This design was run with a modified .lib file in place of the original IHP SG13G2 PDK's. Gate delays, capacitances and power were changed (see the excerpt below), so these are not the results of the original IHP SG13G2. The PDK's .lef, .gds and wire RC files are unchanged.

$ cat src/rtl/baser_stim_sequencer.sv
// Scenario-table stimulus sequencer for the PCS 257b generator/checker pair.
// Plays up to DEPTH TXD/TXC entries, each for a programmable number of cycles,
// waits a drain window, then issues a pass/fail verdict from the checker's
// block and invalid-block counter deltas.
module baser_stim_sequencer #(
   parameter int unsigned                 DATA_WIDTH    = 64,
   parameter int unsigned                 CONTROL_WIDTH = 8,
   parameter int unsigned                 DEPTH         = 16,
   parameter int unsigned                 HOLD_WIDTH    = 16,
   parameter int unsigned                 CNT_WIDTH     = 32,
   parameter logic [DATA_WIDTH-1:0]       IDLE_TXD      = 64'h0707070707070707,
   parameter logic [CONTROL_WIDTH-1:0]    IDLE_TXC      = 8'hFF
) (
   input  logic                           clk,
   input  logic                           i_rst_n,
   input  logic                           i_cfg_we,
   input  logic [$clog2(DEPTH)-1:0]       i_cfg_addr,
   input  logic [DATA_WIDTH-1:0]          i_cfg_txd,
   input  logic [CONTROL_WIDTH-1:0]       i_cfg_txc,
   input  logic [HOLD_WIDTH-1:0]          i_cfg_hold,
   input  logic [$clog2(DEPTH):0]         i_num_entries,
   input  logic [HOLD_WIDTH-1:0]          i_drain_cycles,
   input  logic                           i_start,
   input  logic                           i_abort,
   input  logic [CNT_WIDTH-1:0]           i_block_count,
   input  logic [CNT_WIDTH-1:0]           i_inv_block_count,
   output logic [DATA_WIDTH-1:0]          o_txd,
   output logic [CONTROL_WIDTH-1:0]       o_txc,
   output logic                           o_gen_enable,
   output logic                           o_busy,
   output logic                           o_done,
   output logic                           o_pass,
   output logic [$clog2(DEPTH)-1:0]       o_entry_idx,
   output logic [CNT_WIDTH-1:0]           o_blocks_seen,
   output logic [CNT_WIDTH-1:0]           o_inv_seen
);

   localparam int unsigned AW = $clog2(DEPTH);
   localparam int unsigned NW = AW + 1;

   typedef enum logic [1:0] {IDLE, RUN, DRAIN, CHECK} state_t;

   state_t state;
   state_t next_state;

   logic [DATA_WIDTH-1:0]    tab_txd  [DEPTH];
   logic [CONTROL_WIDTH-1:0] tab_txc  [DEPTH];
   logic [HOLD_WIDTH-1:0]    tab_hold [DEPTH];

   logic [NW-1:0]            num_lat;
   logic [HOLD_WIDTH-1:0]    drain_lat;
   logic [HOLD_WIDTH-1:0]    cnt;
   logic [CNT_WIDTH-1:0]     snap_blk;
   logic [CNT_WIDTH-1:0]     snap_inv;

   logic [NW-1:0]            num_eff;
   logic                     start_ok;
   logic                     cnt_zero;
   logic                     last_entry;
   logic [AW-1:0]            idx_next;
   logic [CNT_WIDTH-1:0]     blk_delta;
   logic [CNT_WIDTH-1:0]     inv_delta;

   // A hold or drain of 0 behaves as 1; the counter holds (cycles - 1).
   function automatic logic [HOLD_WIDTH-1:0] hold_to_count(input logic [HOLD_WIDTH-1:0] h);
      return (h == '0) ? '0 : h - HOLD_WIDTH'(1);
   endfunction

   assign num_eff    = (i_num_entries > NW'(DEPTH)) ? NW'(DEPTH) : i_num_entries;
   assign start_ok   = i_start && !i_abort;
   assign cnt_zero   = (cnt == '0);
   assign last_entry = ({1'b0, o_entry_idx} == (num_lat - NW'(1)));
   assign idx_next   = o_entry_idx + AW'(1);
   assign blk_delta  = i_block_count - snap_blk;
   assign inv_delta  = i_inv_block_count - snap_inv;

   // Scenario table: writable only while idle, contents not reset.
   always_ff @(posedge clk) begin
      if (i_cfg_we && (state == IDLE)) begin
         tab_txd[i_cfg_addr]  <= i_cfg_txd;
         tab_txc[i_cfg_addr]  <= i_cfg_txc;
         tab_hold[i_cfg_addr] <= i_cfg_hold;
      end
   end

   // State register.
   always_ff @(posedge clk or negedge i_rst_n) begin
      if (!i_rst_n) begin
         state <= IDLE;
      end else begin
         state <= next_state;
      end
   end

   // Next-state logic; abort overrides any other transition.
   always_comb begin
      next_state = state;
      unique case (state)
         IDLE: begin
            if (start_ok) begin
               next_state = (num_eff == '0) ? CHECK : RUN;
            end
         end
         RUN: begin
            if (i_abort) begin
               next_state = IDLE;
            end else if (cnt_zero && last_entry) begin
               next_state = DRAIN;
            end
         end
         DRAIN: begin
            if (i_abort) begin
               next_state = IDLE;
            end else if (cnt_zero) begin
               next_state = CHECK;
            end
         end
         CHECK: begin
            next_state = IDLE;
         end
         default: next_state = IDLE;
      endcase
   end

   // State-decoded outputs.
   always_comb begin
      o_busy       = (state != IDLE);
      o_done       = (state == CHECK);
      o_gen_enable = 1'b0;
   end

   // Datapath: drive pattern, sequence entries, count holds, compute verdict.
   // Deltas are registered on the edge into CHECK so they are valid together
   // with o_done; the counters are therefore sampled in the last DRAIN cycle.
   always_ff @(posedge clk or negedge i_rst_n) begin
      if (!i_rst_n) begin
         o_txd         <= IDLE_TXD;
         o_txc         <= IDLE_TXC;
         o_pass        <= 1'b0;
         o_entry_idx   <= '0;
         o_blocks_seen <= '0;
         o_inv_seen    <= '0;
         num_lat       <= '0;
         drain_lat     <= '0;
         cnt           <= '0;
         snap_blk      <= '0;
         snap_inv      <= '0;
      end else begin
         unique case (state)
            IDLE: begin
               if (start_ok) begin
                  o_pass      <= 1'b0;
                  o_entry_idx <= '0;
                  if (num_eff == '0) begin
                     o_blocks_seen <= '0;
                     o_inv_seen    <= '0;
                  end else begin
                     num_lat   <= num_eff;
                     drain_lat <= i_drain_cycles;
                     snap_blk  <= i_block_count;
                     snap_inv  <= i_inv_block_count;
                     o_txd     <= tab_txd[0];
                     o_txc     <= tab_txc[0];
                     cnt       <= hold_to_count(tab_hold[0]);
                  end
               end
            end
            RUN: begin
               if (i_abort) begin
                  o_txd       <= IDLE_TXD;
                  o_txc       <= IDLE_TXC;
                  o_pass      <= 1'b0;
                  o_entry_idx <= '0;
               end else if (cnt_zero) begin
                  if (last_entry) begin
                     o_txd <= IDLE_TXD;
                     o_txc <= IDLE_TXC;
                     cnt   <= hold_to_count(drain_lat);
                  end else begin
                     o_entry_idx <= idx_next;
                     o_txd       <= tab_txd[idx_next];
                     o_txc       <= tab_txc[idx_next];
                     cnt         <= hold_to_count(tab_hold[idx_next]);
                  end
               end else begin
                  cnt <= cnt - HOLD_WIDTH'(1);
               end
            end
            DRAIN: begin
               if (i_abort) begin
                  o_pass      <= 1'b0;
                  o_entry_idx <= '0;
               end else if (cnt_zero) begin
                  o_blocks_seen <= blk_delta;
                  o_inv_seen    <= inv_delta;
                  o_pass        <= (inv_delta == '0) && (blk_delta != '0);
               end else begin
                  cnt <= cnt - HOLD_WIDTH'(1);
               end
            end
            CHECK: begin
               o_entry_idx <= '0;
               if (i_abort) begin
                  o_pass <= 1'b0;
               end
            end
            default: ;
         endcase
      end
   end

endmodule

$ cat config.mk
export PLATFORM = ihp-sg13g2
export DESIGN_NAME = baser_stim_sequencer
export DESIGN_NICKNAME = d
export VERILOG_FILES = /design/src/rtl/baser_stim_sequencer.sv
export SDC_FILE = /design/constraint.sdc
export NUM_CORES = 2
export LEC_CHECK = 0
export BUFFER_PORTS_ARGS = -buffer_cell sg13g2_buf_4
export CELL_PAD_IN_SITES_DETAIL_PLACEMENT = 1
export CELL_PAD_IN_SITES_GLOBAL_PLACEMENT = 1
export CORE_MARGIN = 20
export CORE_UTILIZATION = 45
export CTS_CLUSTER_SIZE = 7
export DETAILED_ROUTE_END_ITERATION = 10
export GPL_TIMING_DRIVEN = 0
export LIB_FILES = /design/modified/sg13g2_stdcell_typ_1p20V_25C.lib
export PLACE_DENSITY = 0.68
export SKIP_CTS_REPAIR_TIMING = 1
export SLEW_MARGIN = 20
export SYNTH_ARGS = -nofsm -noshare
export SYNTH_HDL_FRONTEND = slang
export SYNTH_SLANG_ARGS = --single-unit
$ cat constraint.sdc
create_clock -name clk -period 4.8 [get_ports clk]
set_input_delay 0.24 -clock clk [delete_from_list [all_inputs] [get_ports clk]]
set_output_delay 0.24 -clock clk [all_outputs]
set_load 0.01 [all_outputs]
$ cat ihp-sg13g2_excerpts/config.mk
# From ihp-sg13g2/config.mk (excerpt)
# The design's config.mk overrides what is set with ?=.
export DONT_USE_CELLS += \
sg13g2_lgcp_1 \
sg13g2_sighold \
sg13g2_slgcp_1 \
sg13g2_dfrbp_2
export IO_PLACER_V ?= Metal2
export IO_PLACER_H ?= Metal3
export MIN_ROUTING_LAYER    ?= Metal2
export MAX_ROUTING_LAYER    ?= Metal5
$ cat ihp-sg13g2_excerpts/tech.lef
# From ihp-sg13g2/lef/sg13g2_tech.lef (excerpt)
LAYER Metal1
  TYPE ROUTING ;
  DIRECTION HORIZONTAL ;
  PITCH 0.42 ;
  WIDTH 0.16 ;
END Metal1
LAYER Metal2
  TYPE ROUTING ;
  DIRECTION VERTICAL ;
  PITCH 0.48 ;
  WIDTH 0.20 ;
END Metal2
LAYER Metal3
  TYPE ROUTING ;
  DIRECTION HORIZONTAL ;
  PITCH 0.42 ;
  WIDTH 0.20 ;
END Metal3
LAYER Metal4
  TYPE ROUTING ;
  DIRECTION VERTICAL ;
  PITCH 0.48 ;
  WIDTH 0.20 ;
END Metal4
LAYER Metal5
  TYPE ROUTING ;
  DIRECTION HORIZONTAL ;
  PITCH 0.42 ;
  WIDTH 0.20 ;
END Metal5
# From ihp-sg13g2/lef/sg13g2_stdcell.lef (excerpt)
SITE CoreSite
  CLASS CORE ;
  SIZE 0.48 BY 3.78 ;
END CoreSite
$ cat ihp-sg13g2_excerpts/setRC.tcl
# From ihp-sg13g2/setRC.tcl (excerpt)
# kohm/um and pF/um, for estimates until the routed wires are extracted.
set_layer_rc -layer Metal2 -resistance 2.53519E-03 -capacitance 1.69121E-04
set_layer_rc -layer Metal3 -resistance 1.54329E-03 -capacitance 1.82832E-04
set_layer_rc -layer Metal4 -resistance 6.31424E-04 -capacitance 1.66454E-04
set_layer_rc -layer Metal5 -resistance 6.84051E-04 -capacitance 8.57431E-05
set_wire_rc -signal -resistance 2.07259E-03 -capacitance 1.73072E-04
set_wire_rc -clock -resistance 2.48603E-03 -capacitance 1.44812E-04
$ cat ihp-sg13g2_excerpts/modified/cells.lib
/* modified .lib (not the original values) */
/* Excerpt of the modified library that the flow read. Cells: for some kinds of gate, the type with
   the most total area after synthesis. It also covers part of the worst setup path after layout.
   Some of that path's arcs have their delay table, with only the index points near the path's slews
   and loads. Of an arc's conditions, only those that set its delay on the path are kept. Further
   tables are examples, with their first few index points only. Everything else is left out. */
/* /design/modified/sg13g2_stdcell_typ_1p20V_25C.lib (modified) */
library (sg13g2_stdcell_typ_1p20V_25C) {
  delay_model : table_lookup;
  capacitive_load_unit (1,pf);
  leakage_power_unit : "1pW";
  time_unit : "1ns";
  voltage_unit : "1V";
  nom_voltage : 1.2;
  power_lut_template (POWER_7x7ds1) {
    variable_1 : input_transition_time;
    variable_2 : total_output_net_capacitance;
  }
  lu_table_template (TIMING_DELAY_7x7ds1) {
    variable_1 : input_net_transition;
    variable_2 : total_output_net_capacitance;
  }
  power_lut_template (passive_POWER_7x1ds1) {
    variable_1 : input_transition_time;
  }
  cell (sg13g2_a21oi_1) {
    area : 9.072;
    cell_leakage_power : 121.346;
    pin (Y) {
      direction : "output";
      function : "!((A1*A2)+B1)";
    }
    pin (A1) {
      direction : "input";
      capacitance : 0.00295364;
    }
    pin (A2) {
      direction : "input";
      capacitance : 0.0029885;
    }
    pin (B1) {
      direction : "input";
      capacitance : 0.00282072;
    }
  }
  cell (sg13g2_a221oi_1) {
    area : 14.5152;
    pin (Y) {
      direction : "output";
      function : "!((A1*A2)+(B1*B2)+C1)";
      timing () {
        related_pin : "B2";
        timing_sense : negative_unate;
        timing_type : combinational;
        when : "(A1 * !A2 * B1 * !C1)";
        cell_fall (TIMING_DELAY_7x7ds1) {
          index_1 ("0.0186, 0.0966, 0.174");
          index_2 ("0.001, 0.0234");
          values ( \
            "0.0838097, 0.242856", \
            "0.134411, 0.305962", \
            "0.168714, 0.36074" \
          );
        }
      }
    }
    pin (A1) {
      direction : "input";
      capacitance : 0.00290722;
    }
    pin (A2) {
      direction : "input";
      capacitance : 0.00294242;
    }
    pin (B1) {
      direction : "input";
      capacitance : 0.00286604;
    }
    pin (B2) {
      direction : "input";
      capacitance : 0.00296018;
    }
    pin (C1) {
      direction : "input";
      capacitance : 0.00279878;
    }
  }
  cell (sg13g2_and2_1) {
    area : 9.072;
    cell_leakage_power : 132.106;
    pin (X) {
      direction : "output";
      function : "(A*B)";
      timing () {
        related_pin : "A";
        timing_sense : positive_unate;
        timing_type : combinational;
        cell_rise (TIMING_DELAY_7x7ds1) {
          index_1 ("0.0186, 0.0966, 0.174");
          index_2 ("0.001, 0.0234");
          values ( \
            "0.102098, 0.208026", \
            "0.15167, 0.259097", \
            "0.184201, 0.2929" \
          );
        }
      }
    }
    pin (A) {
      direction : "input";
      capacitance : 0.00254256;
    }
    pin (B) {
      direction : "input";
      capacitance : 0.00253612;
    }
  }
  cell (sg13g2_buf_1) {
    area : 7.2576;
    cell_leakage_power : 122.452;
    pin (X) {
      direction : "output";
      function : "A";
      internal_power () {
        related_pin : "A";
        rise_power (POWER_7x7ds1) {
          index_1 ("0.0186, 0.0966, 0.174");
          index_2 ("0.001, 0.0234");
          values ( \
            "0.00691445, 0.00741055", \
            "0.00658609, 0.00699272", \
            "0.00663206, 0.00693036" \
          );
        }
      }
    }
    pin (A) {
      direction : "input";
      capacitance : 0.00239919;
    }
  }
  cell (sg13g2_buf_16) {
    area : 45.36;
    pin (X) {
      direction : "output";
      function : "A";
      timing () {
        related_pin : "A";
        timing_sense : positive_unate;
        timing_type : combinational;
        cell_rise (TIMING_DELAY_7x7ds1) {
          index_1 ("0.0186, 0.0966, 0.174");
          index_2 ("0.001, 0.3744, 0.624");
          values ( \
            "0.0945886, 0.219602, 0.294065", \
            "0.158201, 0.285231, 0.359537", \
            "0.199464, 0.329902, 0.403878" \
          );
        }
      }
    }
    pin (A) {
      direction : "input";
      capacitance : 0.0180729;
    }
  }
  cell (sg13g2_dfrbpq_1) {
    area : 48.9888;
    cell_leakage_power : 765.774;
    pin (Q) {
      direction : "output";
      function : "IQ";
    }
    pin (CLK) {
      direction : "input";
      capacitance : 0.00265889;
      internal_power () {
        rise_power (passive_POWER_7x1ds1) {
          index_1 ("0.0186, 0.0966");
          values ( \
            "0.0133666, 0.0128992" \
          );
        }
      }
    }
    pin (D) {
      direction : "input";
      capacitance : 0.00136284;
    }
    pin (RESET_B) {
      direction : "input";
      capacitance : 0.00488319;
    }
    ff (IQ,IQN) {
      clear : "RESET_B'";
      clocked_on : "CLK";
      next_state : "D";
    }
  }
  cell (sg13g2_dfrbpq_2) {
    area : 50.8032;
    pin (Q) {
      direction : "output";
      function : "IQ";
      timing () {
        related_pin : "CLK";
        timing_sense : non_unate;
        timing_type : rising_edge;
        cell_rise (TIMING_DELAY_7x7ds1) {
          index_1 ("0.0186, 0.0966, 0.174");
          index_2 ("0.001, 0.0468");
          values ( \
            "0.269641, 0.385184", \
            "0.330095, 0.445624", \
            "0.371451, 0.486954" \
          );
        }
      }
    }
    pin (CLK) {
      direction : "input";
      capacitance : 0.0026679;
    }
    pin (D) {
      direction : "input";
      capacitance : 0.00136635;
    }
    pin (RESET_B) {
      direction : "input";
      capacitance : 0.00492549;
    }
    ff (IQ,IQN) {
      clear : "RESET_B'";
      clocked_on : "CLK";
      next_state : "D";
    }
  }
  cell (sg13g2_inv_1) {
    area : 5.4432;
    cell_leakage_power : 107.735;
    pin (Y) {
      direction : "output";
      function : "!(A)";
      timing () {
        related_pin : "A";
        timing_sense : negative_unate;
        timing_type : combinational;
        cell_rise (TIMING_DELAY_7x7ds1) {
          index_1 ("0.0186, 0.0966");
          index_2 ("0.001, 0.0234");
          values ( \
            "0.038456, 0.158757", \
            "0.0744885, 0.238199" \
          );
        }
      }
    }
    pin (A) {
      direction : "input";
      capacitance : 0.00240866;
    }
  }
  cell (sg13g2_mux2_1) {
    area : 18.144;
    cell_leakage_power : 199.535;
    pin (X) {
      direction : "output";
      function : "(!S*A0)+(S*A1)";
      internal_power () {
        related_pin : "S";
        rise_power (POWER_7x7ds1) {
          index_1 ("0.0186, 0.0966, 0.174");
          index_2 ("0.001, 0.0234");
          values ( \
            "0.0137967, 0.0143752", \
            "0.0136579, 0.014207", \
            "0.0136104, 0.014052" \
          );
        }
      }
    }
    pin (A0) {
      direction : "input";
      capacitance : 0.0025303;
    }
    pin (A1) {
      direction : "input";
      capacitance : 0.002625;
    }
    pin (S) {
      direction : "input";
      capacitance : 0.00459578;
    }
  }
  cell (sg13g2_mux4_1) {
    area : 38.1024;
    pin (X) {
      direction : "output";
      function : "(A0*(!S0*!S1))+(A1*(S0*!S1))+(A2*(!S0*S1))+(A3*(S0*S1))";
      timing () {
        related_pin : "S1";
        timing_sense : negative_unate;
        timing_type : combinational;
        when : "(A0 * !A2 * !S0)";
        cell_fall (TIMING_DELAY_7x7ds1) {
          index_1 ("0.0186, 0.0966, 0.174");
          index_2 ("0.0234, 0.039");
          values ( \
            "0.349169, 0.422508", \
            "0.410424, 0.484005", \
            "0.449945, 0.522826" \
          );
        }
      }
    }
    pin (A0) {
      direction : "input";
      capacitance : 0.00253198;
    }
    pin (A1) {
      direction : "input";
      capacitance : 0.00251136;
    }
    pin (A2) {
      direction : "input";
      capacitance : 0.00253076;
    }
    pin (A3) {
      direction : "input";
      capacitance : 0.00258696;
    }
    pin (S0) {
      direction : "input";
      capacitance : 0.00750639;
    }
    pin (S1) {
      direction : "input";
      capacitance : 0.00456643;
    }
  }
  cell (sg13g2_nand2_1) {
    area : 7.2576;
    cell_leakage_power : 116.994;
    pin (Y) {
      direction : "output";
      function : "!(A*B)";
      timing () {
        related_pin : "B";
        timing_sense : negative_unate;
        timing_type : combinational;
        cell_rise (TIMING_DELAY_7x7ds1) {
          index_1 ("0.0966, 0.174, 0.3294");
          index_2 ("0.001, 0.0234");
          values ( \
            "0.0935035, 0.238917", \
            "0.118029, 0.300899", \
            "0.150453, 0.398008" \
          );
        }
      }
    }
    pin (A) {
      direction : "input";
      capacitance : 0.00279935;
    }
    pin (B) {
      direction : "input";
      capacitance : 0.00288878;
    }
  }
  cell (sg13g2_nor2_1) {
    area : 7.2576;
    cell_leakage_power : 114.434;
    pin (Y) {
      direction : "output";
      function : "!(A+B)";
    }
    pin (A) {
      direction : "input";
      capacitance : 0.00301027;
    }
    pin (B) {
      direction : "input";
      capacitance : 0.00288987;
    }
  }
  cell (sg13g2_nor4_2) {
    area : 21.7728;
    pin (Y) {
      direction : "output";
      function : "!(A+B+C+D)";
      timing () {
        related_pin : "C";
        timing_sense : negative_unate;
        timing_type : combinational;
        cell_rise (TIMING_DELAY_7x7ds1) {
          index_1 ("0.0186, 0.0966");
          index_2 ("0.001, 0.0468");
          values ( \
            "0.103383, 0.414152", \
            "0.130136, 0.443671" \
          );
        }
      }
    }
    pin (A) {
      direction : "input";
      capacitance : 0.00570129;
    }
    pin (B) {
      direction : "input";
      capacitance : 0.00565999;
    }
    pin (C) {
      direction : "input";
      capacitance : 0.00561534;
    }
    pin (D) {
      direction : "input";
      capacitance : 0.00547863;
    }
  }
  cell (sg13g2_o21ai_1) {
    area : 9.072;
    cell_leakage_power : 122.841;
    pin (Y) {
      direction : "output";
      function : "!((A1+A2)*B1)";
      timing () {
        related_pin : "A2";
        timing_sense : negative_unate;
        timing_type : combinational;
        cell_rise (TIMING_DELAY_7x7ds1) {
          index_1 ("0.174, 0.3294");
          index_2 ("0.001, 0.0234");
          values ( \
            "0.117225, 0.309739", \
            "0.149392, 0.379611" \
          );
        }
      }
    }
    pin (A1) {
      direction : "input";
      capacitance : 0.00360756;
    }
    pin (A2) {
      direction : "input";
      capacitance : 0.00357444;
    }
    pin (B1) {
      direction : "input";
      capacitance : 0.0034343;
    }
  }
  cell (sg13g2_or2_1) {
    area : 9.072;
    cell_leakage_power : 120.64;
    pin (X) {
      direction : "output";
      function : "(A+B)";
    }
    pin (A) {
      direction : "input";
      capacitance : 0.00241938;
    }
    pin (B) {
      direction : "input";
      capacitance : 0.00225118;
    }
  }
  cell (sg13g2_or4_1) {
    area : 14.5152;
    pin (X) {
      direction : "output";
      function : "(A+B+C+D)";
      timing () {
        related_pin : "C";
        timing_sense : positive_unate;
        timing_type : combinational;
        cell_fall (TIMING_DELAY_7x7ds1) {
          index_1 ("0.0186, 0.0966, 0.174");
          index_2 ("0.001, 0.0234");
          values ( \
            "0.27263, 0.414718", \
            "0.314659, 0.457795", \
            "0.349699, 0.494235" \
          );
        }
      }
    }
    pin (A) {
      direction : "input";
      capacitance : 0.00253609;
    }
    pin (B) {
      direction : "input";
      capacitance : 0.00244721;
    }
    pin (C) {
      direction : "input";
      capacitance : 0.0024151;
    }
    pin (D) {
      direction : "input";
      capacitance : 0.00233464;
    }
  }
  cell (sg13g2_tiehi) {
    area : 7.2576;
    cell_leakage_power : 63.8727;
    pin (L_HI) {
      direction : "output";
      function : "1";
    }
  }
  cell (sg13g2_xnor2_1) {
    area : 14.5152;
    cell_leakage_power : 272.674;
    pin (Y) {
      direction : "output";
      function : "!(A^B)";
      timing () {
        related_pin : "A";
        timing_sense : non_unate;
        timing_type : combinational;
        cell_rise (TIMING_DELAY_7x7ds1) {
          index_1 ("0.0186, 0.0966, 0.174");
          index_2 ("0.001, 0.0234");
          values ( \
            "0.08377, 0.287079", \
            "0.126184, 0.336618", \
            "0.152533, 0.379405" \
          );
        }
      }
    }
    pin (A) {
      direction : "input";
      capacitance : 0.00657749;
    }
    pin (B) {
      direction : "input";
      capacitance : 0.00595332;
    }
  }
}
(results with the modified .lib)
## Yosys cells after proc, flatten, opt, wreduce, memory -nomap -nowiden

Memory sizes are Yosys's and may differ from the RTL's.
Index checks and enable logic that the tools add are counted.

| operators by class | value |
|---|---|
| reductions and logical operators | 25 |
| equal/unequal tests | 17 |
| bitwise operators | 1 |
| $lt $le $gt $ge | 1 |
| multiplexer cells | 52 |
| add/subtract/negate cells | 8 |

Operators with widths:

| kind | number |
|---|---|
| 2-to-1 mux 64 bit | 5 |
| 2-to-1 mux 32 bit | 6 |
| 2-to-1 mux 16 bit | 10 |
| one-hot mux 32 bit (2 select lines) | 2 |
| one-hot mux 64 bit (2 select lines) | 1 |
| zero test 16 bit | 4 |
| subtractor 16 x 1 -> 16 bit, second input constant | 4 |
| subtractor 32 bit | 2 |
| one-hot mux 16 bit (3 select lines) | 1 |
| 2-to-1 mux 8 bit | 5 |
| zero test 32 bit | 1 |
| nonzero test 32 bit | 1 |
| 2-to-1 mux 4 bit | 5 |
| one-hot mux 4 bit (4 select lines) | 1 |
| one-hot mux 8 bit (2 select lines) | 1 |
| inequality test 2 bit, second input constant | 7 |
| 2-to-1 mux 2 bit | 6 |
| inequality test 3 bit, second input constant | 4 |
| AND reduction 3 bit | 3 |
| one-hot mux 2 bit (4 select lines) | 1 |
| AND reduction 4 bit | 2 |
| 2-to-1 mux 1 bit | 6 |
| AND reduction 6 bit | 1 |
| nonzero test 2 bit | 3 |
| other kinds (17) | 22 |

| storage, ports and cells | value |
|---|---|
| output and inout bits | 144 |
| memory bits (writable) | 1,408 |
| memories | 3 |
| input bits | 182 |
| logic and storage cells | 119 |
| register bits after elaboration | 244 |

Memories:

| name | depth | bits a word | read ports | clocked after Yosys merged registers in | write ports | RTL line | RTL |
|---|---|---|---|---|---|---|---|
| tab_txd | 16 | 64 | 2 | 0 | 1 | 46 | `logic [DATA_WIDTH-1:0] tab_txd [DEPTH];` |
| tab_hold | 16 | 16 | 2 | 0 | 1 | 48 | `logic [HOLD_WIDTH-1:0] tab_hold [DEPTH];` |
| tab_txc | 16 | 8 | 2 | 0 | 1 | 47 | `logic [CONTROL_WIDTH-1:0] tab_txc [DEPTH];` |

## Longest topological paths before layout

An unclocked memory read counts as a cell.

| logic depth | value |
|---|---|
| depth after elaboration | 8 |
| depth in mapped cells | 21 |
| mapped depth without buffers | 13 |

## Least setup slack after synthesis

No wires, ideal clock.

| timing | value |
|---|---|
| path type | register -> register |
| start point | register o_entry_idx[1] |
| end point | register cnt[10] |
| clock period less this slack | 4.405 ns |
| library setup time | 0.210 ns |
| data required time | 4.590 ns |
| cell stages (with the launch flop) | 21 |
| path buffers | 8 |
| arrival time | 4.194 ns |
| setup slack | 0.395 ns |
| cells stage by stage | dfrbpq_1 -> buf_4 -> and2_1 -> buf_4 -> xnor2_1 -> buf_2 -> mux4_1 -> buf_4 -> or4_1 -> buf_4 -> nor4_2 -> nand3b_1 -> buf_2 -> nor3_1 -> nor2_1 -> buf_4 -> buf_8 -> a221oi_1 -> nor2_1 -> a221oi_1 -> o21ai_1 |

| between the ends | value |
|---|---|
| word-level cells in the longest chain between the ends | 8 |
| elaborated cells on any way between the ends | 10 |
| those cells by class | add/sub: 2; eq/ne: 1; mux: 5; reduce/logical: 1; memory: 1 |

Ends and longest elaborated chain:

| what | RTL line | RTL |
|---|---|---|
| start: declaration | 33 | `output logic [$clog2(DEPTH)-1:0] o_entry_idx,` |
| start signal: assignment | 180 | `o_entry_idx <= idx_next;` |
| adder 4 x 1 -> 4 bit | 73 | `assign idx_next = o_entry_idx + AW'(1);` |
| memory read (16 x 16 bit) | n/a |  |
| subtractor 16 x 1 -> 16 bit / zero test 16 bit (equally long branches) | 66 | `return (h == '0) ? '0 : h - HOLD_WIDTH'(1);` |
| 2-to-1 mux 16 bit | 66 |  |
| 2-to-1 mux 16 bit * | 175 | `if (last_entry) begin` |
| 2-to-1 mux 16 bit * | 174 | `end else if (cnt_zero) begin` |
| 2-to-1 mux 16 bit * | 169 | `if (i_abort) begin` |
| one-hot mux 16 bit (3 select lines) * | 149 | `unique case (state)` |
| end signal: assignment | 178 | `cnt <= hold_to_count(drain_lat);` |
| end signal: assignment | 183 | `cnt <= hold_to_count(tab_hold[idx_next]);` |
| end signal: assignment | 186 | `cnt <= cnt - HOLD_WIDTH'(1);` |
| end: declaration | 52 | `logic [HOLD_WIDTH-1:0] cnt;` |

Mark *: on every way between the ends. The rest lies on a longest branch, timed or not. The select of a mux whose other input is x is not followed.
A chain may end at the register's enable or synchronous reset.

## Final worst setup path

| timing | value |
|---|---|
| start point | register o_entry_idx[0] |
| end point | register cnt[9] |

Same word-level chain as after synthesis.

## Cells and area after synthesis, for the excerpt's cell types

Instances and area:

| cell | number | total area (um2) |
|---|---|---|
| dfrbpq_1 | 1,652 | 80,929.5 |
| mux2_1 | 1,485 | 26,943.8 |
| mux4_1 | 419 | 15,964.9 |
| buf_1 | 591 | 4,289.2 |
| o21ai_1 | 276 | 2,503.9 |
| nand2_1 | 198 | 1,437.0 |
| xnor2_1 | 92 | 1,335.4 |
| nor2_1 | 173 | 1,255.6 |
| a21oi_1 | 123 | 1,115.9 |
| inv_1 | 117 | 636.9 |
| a221oi_1 | 42 | 609.6 |
| and2_1 | 24 | 217.7 |
| or2_1 | 18 | 163.3 |
| or4_1 | 10 | 145.2 |
| nor4_2 | 2 | 43.5 |
| tiehi | 1 | 7.3 |
| types not in the excerpt (24) | 606 | 6,449.3 |
| total | 5,829 | 144,048.0 |

## Cell delays on the worst setup path of the routed design

Loads are pin plus wire capacitance. Wire resistance can move a delay away from a plain table lookup.

| start of the path | value |
|---|---|
| path type | register -> register |
| launch clock arrival | 0.8513 ns |

Arc by arc:

| cell | timing arc | transitions | wire delay to the input (ns) | input slew (ns) | load capacitance (pF) | cell delay (ns) |
|---|---|---|---|---|---|---|
| dfrbpq_2 | CLK -> Q | rise -> rise | 0.0000 | 0.0418 | 0.0369 | 0.3770 |
| buf_8 | A -> X | rise -> rise | 0.0022 | 0.1373 | 0.0277 | 0.1983 |
| buf_16 | A -> X | rise -> rise | 0.0003 | 0.0541 | 0.0578 | 0.1422 |
| and2_1 | A -> X | rise -> rise | 0.0026 | 0.0491 | 0.0108 | 0.1678 |
| buf_8 | A -> X | rise -> rise | 0.0001 | 0.0853 | 0.0250 | 0.1651 |
| nand2_2 | B -> Y | rise -> fall | 0.0004 | 0.0479 | 0.0136 | 0.1276 |
| xnor2_1 | A -> Y | fall -> rise | 0.0001 | 0.1176 | 0.0101 | 0.2202 |
| buf_8 | A -> X | rise -> rise | 0.0001 | 0.1768 | 0.0418 | 0.2287 |
| buf_16 | A -> X | rise -> rise | 0.0015 | 0.0671 | 0.0307 | 0.1440 |
| mux4_1 | S1 -> X | rise -> fall | 0.0010 | 0.0399 | 0.0379 | 0.4330 |
| buf_8 | A -> X | fall -> fall | 0.0021 | 0.2618 | 0.0075 | 0.2495 |
| or4_1 | C -> X | fall -> fall | 0.0000 | 0.0500 | 0.0107 | 0.3510 |
| buf_8 | A -> X | fall -> fall | 0.0001 | 0.1093 | 0.0173 | 0.1861 |
| nor4_2 | C -> Y | fall -> rise | 0.0004 | 0.0425 | 0.0237 | 0.2657 |
| nand3b_1 | B -> Y | rise -> fall | 0.0007 | 0.2892 | 0.0034 | 0.2408 |
| buf_2 | A -> X | fall -> fall | 0.0000 | 0.1591 | 0.0258 | 0.2558 |
| buf_8 | A -> X | fall -> fall | 0.0003 | 0.0923 | 0.0196 | 0.1771 |
| nor3_1 | C -> Y | fall -> rise | 0.0001 | 0.0425 | 0.0098 | 0.1604 |
| nand2b_1 | A_N -> Y | rise -> rise | 0.0000 | 0.1930 | 0.0095 | 0.2427 |
| a221oi_1 | B2 -> Y | rise -> fall | 0.0002 | 0.1090 | 0.0105 | 0.2140 |
| o21ai_1 | A2 -> Y | fall -> rise | 0.0002 | 0.2182 | 0.0070 | 0.1810 |
| buf_1 | A -> X | rise -> rise | 0.0000 | 0.1435 | 0.0056 | 0.1846 |
| nand3_1 | C -> Y | rise -> fall | 0.0001 | 0.0615 | 0.0036 | 0.1568 |
| nand2_1 | B -> Y | fall -> rise | 0.0000 | 0.1531 | 0.0024 | 0.1224 |

| end of the path | value |
|---|---|
| arrival time | 6.0558 ns |
| data required time | 5.4409 ns |
| setup slack | -0.6149 ns |

(results with the modified .lib)
==> metrics list <==
- The run finished, with violations left.
- Violations in the final reports: fanout limit, setup timing
- Final Hold Slack: 0.335 ns
* Vias in the first global route: 56828
- Proportion of synthesized chip area in sequential cells: 56.2%
- The floorplan step defined a die boundary enclosing 367000 µm².
* Maximum achievable frequency: 185 MHz
- The count of nets left with antenna violations once routing finished came out at 0.
- Maximum number of pins on one net before global-route repair: 17
- Metal2 layer wirelength in the final routing: 211000 µm
- Ranked by total cell area, the synthesized netlist is headed by dfrbpq_1, mux2_1, mux4_1.
- Synthesized instance count: 5829
- CTS tree: built
* Area growth from synthesis to layout: 28.6%
- After detailed routing, the Metal3 layer carries 186000 µm of wire.
- Top-Level Pins: 326
- The H-tree was split into 6 levels.
- Via count: 55246
* Well-tap cell count: 0
* Slew at the pin closest to its max-slew limit: 1.23 ns
- Initial DRT Pass Iterations: 5
- Final worst clock skew: 0.0209 ns
- The netlist uses 40 different library cells.
* Total area of sequential cells: 80900 µm²
- DRC marker count from the first detailed-route iteration: 3223
* Worst setup path class: reg2reg
- Detailed routing placed a total of 13600 µm of wire on Metal4.
- OpenSTA, run right after detailed placement, puts the worst setup slack at -7.50 ns.
- Clock tree buffer depth: 4
* Number of nets in the final layout: 8700
- After floorplanning, the core was sized to cover 316000 µm².
* TNS Setup: -7.06 ns
- Critical path, cell by cell: buf_8 > buf_16 > and2_1 > buf_8 > nand2_2 > xnor2_1 > buf_8 > buf_16 > mux4_1 > buf_8 > or4_1 > buf_8 > nor4_2 > nand3b_1 > buf_2 > buf_8 > nor3_1 > nand2b_1 > a221oi_1 > o21ai_1 > buf_1 > nand3_1 > nand2_1
- In this run the vertical extent of the chip is 606 µm.
- In this run, CTS created clock tree buffers numbering 317.
- Power spread over the standard cell area amounts to 285 nW/µm².
- The largest single stage delay on the critical path is 0.43 ns.
* Initial antenna violation count: 10
* Number of DRC violations after detailed routing: 0
* Max Slew Vio Count: 0
- A synthesized cell averages 24.7 µm².
- Largest delay contributor family on the critical path: buffers and inverters
- The total overflow left after global routing is 0.
- Largest vdd supply drop: 7.09 mV
- The multi-input combinational cells in the finished layout cover a total of 57300 µm².
- MaxCap Viol Count: 0
- Library cell contributing the largest single delay on the critical path: mux4_1
- Most numerous cell on the critical path: buf_8
* Slew HR: 50.9%
* Reported leakage power: 10200 nW
* All-layer global routing usage: 13.7%
* Required time of the worst setup path: 5.44 ns
* Average routed wire per standard cell: 48.1 µm
* Crit path setup slack, layout: -0.615 ns
* FP Rows: 148
- Number of hold violations in the final report: 0
- Cells fill 58.6% of the core in the end.
- Of the cells placed in the final design, the portion with a size suffix greater than 1 is 11.5%.
- Data arrival at the endpoint of the critical path: 6.06 ns
* Shortest clock period the worst path allows after layout: 5.41 ns
* Total standard cell area after synthesis: 144000 µm²
- Final total power: 52.9 mW
- Clock latency on the worst-skew pair: 0.86 ns
- The synthesized design spends more area on one cell type than any other, namely dfrbpq_1.
* Die outline width: 606 µm
- Once detailed placement completed, the half-perimeter wirelength came to 309000 µm.
- The tightest min-delay check is of the in2reg type.
* Buffer type at the clock tree root: buf_16
- Number of max-fanout violations in the final report: 1
- Top cell type's share of synthesized area: 56.2%
* Post-synth top flop: dfrbpq_1
- Setup repair after global routing could not meet its margin everywhere.
* Routed Wire Length: 411000 µm
- Setup violations remaining at the end of the flow were counted as 24.
- Effective utilization at floorplan: 45.5%
- The first global-routing pass estimated 550000 µm of wire.
* Largest driver fanout on the critical path: 7
- Number of warning messages in the yosys log: 1
- For flop-to-flop paths, the worst setup slack is -0.61 ns.
- Routability-driven placement finished with a final weighted congestion of 0.528.
- Vias per cell: 6.47
- The number of buffers and inverters on the critical path is 10.
* Clk sink count: 1652
- Count of buffers from port buffering: 192
* Critical Path Source Type: flip-flop
- Clock transition time at the flip-flop clock pins of the worst setup and hold paths: 0.04 ns
- Final period utilization: 113%
* Fill cells: 17586
- Worst Setup End Kind: flip-flop
* Post-synthesis sequential element count: 1652
## cell usage in the layout (no fill, tap or decap), drive strengths merged
| cell type | count |
|---|---|
| buf | 1800 |
| dfrbpq | 1652 |
| mux2 | 1485 |
| tiehi | 1408 |
| mux4 | 419 |
| o21ai | 276 |
| nand2 | 199 |
| dlygate4sd3 | 179 |
| nor2 | 173 |
| a21oi | 126 |
| inv | 118 |
| nor2b | 111 |
| xnor2 | 92 |
| nor3 | 74 |
| a22oi | 71 |
| nand2b | 65 |
| xor2 | 43 |
| a221oi | 42 |
| nand3 | 37 |
| a21o | 28 |
| nor4 | 27 |
| and2 | 24 |
| nand4 | 18 |
| or2 | 18 |
| nand3b | 17 |
| or3 | 12 |
| or4 | 11 |
| and3 | 5 |
| and4 | 5 |
| antennanp | 1 |
| tielo | 1 |
## registers in the layout, summed over array words and instances (netlist names), 4 cells and up
signal and flops:
cnt 16, drain_lat 16, num_lat 5, o_blocks_seen 32, o_entry_idx 4, o_inv_seen 32
o_txc 8, o_txd 64, snap_blk 32, snap_inv 32, tab_hold 256, tab_txc 128
tab_txd 1024
## worst paths after layout
path / startpoint / to / cells after the start
worst max-delay path: o_entry_idx[0]$_DFFE_PN0P_ / cnt[9]$_DFFE_PN0P_ / 23
worst min-delay path: i_drain_cycles[8] / drain_lat[8]$_DFFE_PN0P_ / 4
worst max register to register: o_entry_idx[0]$_DFFE_PN0P_ / cnt[9]$_DFFE_PN0P_ / 23
worst min register to register: cnt[6]$_DFFE_PN0P_ / cnt[6]$_DFFE_PN0P_ / 2
max in group asynchronous: i_rst_n / o_txd[50]$_DFFE_PN1P_ / 5
min in group asynchronous: i_rst_n / drain_lat[9]$_DFFE_PN0P_ / 3
## metal layers
metal	GRT usage, %	vias up	share of wire, %
Metal3	23.0	1211	45
Metal5	0.0765	-	0.14
Metal2	32.1	27177	51
Metal4	0.584	44	3.3
Metal1	-	26814	-
## where the power goes
group | switching, mW | internal (mW) | total [mW]
Combinational | 2.54 | 4.82 | 7.36
Clock | 4.87 | 12.3 | 17.2
Sequential | 1.08 | 27.3 | 28.4
## cells in the mapped netlist (all sizes together), types with 43 or more instances
cell type and number:
o21ai 276, nor3 74, mux2 1485, nor2 173, nor2b 111, nand2 199
inv 118, buf 679, a21oi 126, xnor2 92, xor2 43, mux4 419
a22oi 71, dfrbpq 1652, nand2b 65
## through the flow
stage / instance area [µm²] / cells
floorplan: 154000 / 7236
global placement: 157000 / 7428
detailed placement: 160000 / 7876
CTS: 176000 / 8213
global route: 185000 / 8537
finish: 185000 / 8537
## worst register-to-register path: stages, from the launching register on
cell	delay, ns
dfrbpq_2	0.38
buf_8	0.20
buf_16	0.14
and2_1	0.17
buf_8	0.17
nand2_2	0.13
xnor2_1	0.22
buf_8	0.23
buf_16	0.15
mux4_1	0.43
buf_8	0.25
or4_1	0.35
buf_8	0.19
nor4_2	0.27
nand3b_1	0.24
buf_2	0.26
buf_8	0.18
nor3_1	0.16
nand2b_1	0.24
a221oi_1	0.21
o21ai_1	0.18
buf_1	0.18
nand3_1	0.16
nand2_1	0.12
## final cells by class
type	instances	area share, %
Timing Repair Buffer	978	7.54
Antenna cell	1	0.00294
Sequential cell	1652	43.7
Multi-Input combinational cell	3378	30.9
Buffer	664	3.71
Inverter	118	0.352
Clock buffer	337	8.25
Tie cell	1409	5.52
## logic make-up after synthesis
logic type | Yosys count | share of synthesized area, %
mux | 1904 | 29.8
compound gates | 543 | 3.75
buf+inv | 797 | 4.13
xor+xnor | 135 | 1.36
other cells | 2 | 0.0101
simple gates | 796 | 4.78
flops | 1652 | 56.2
(Power assumes the default switching activity.)
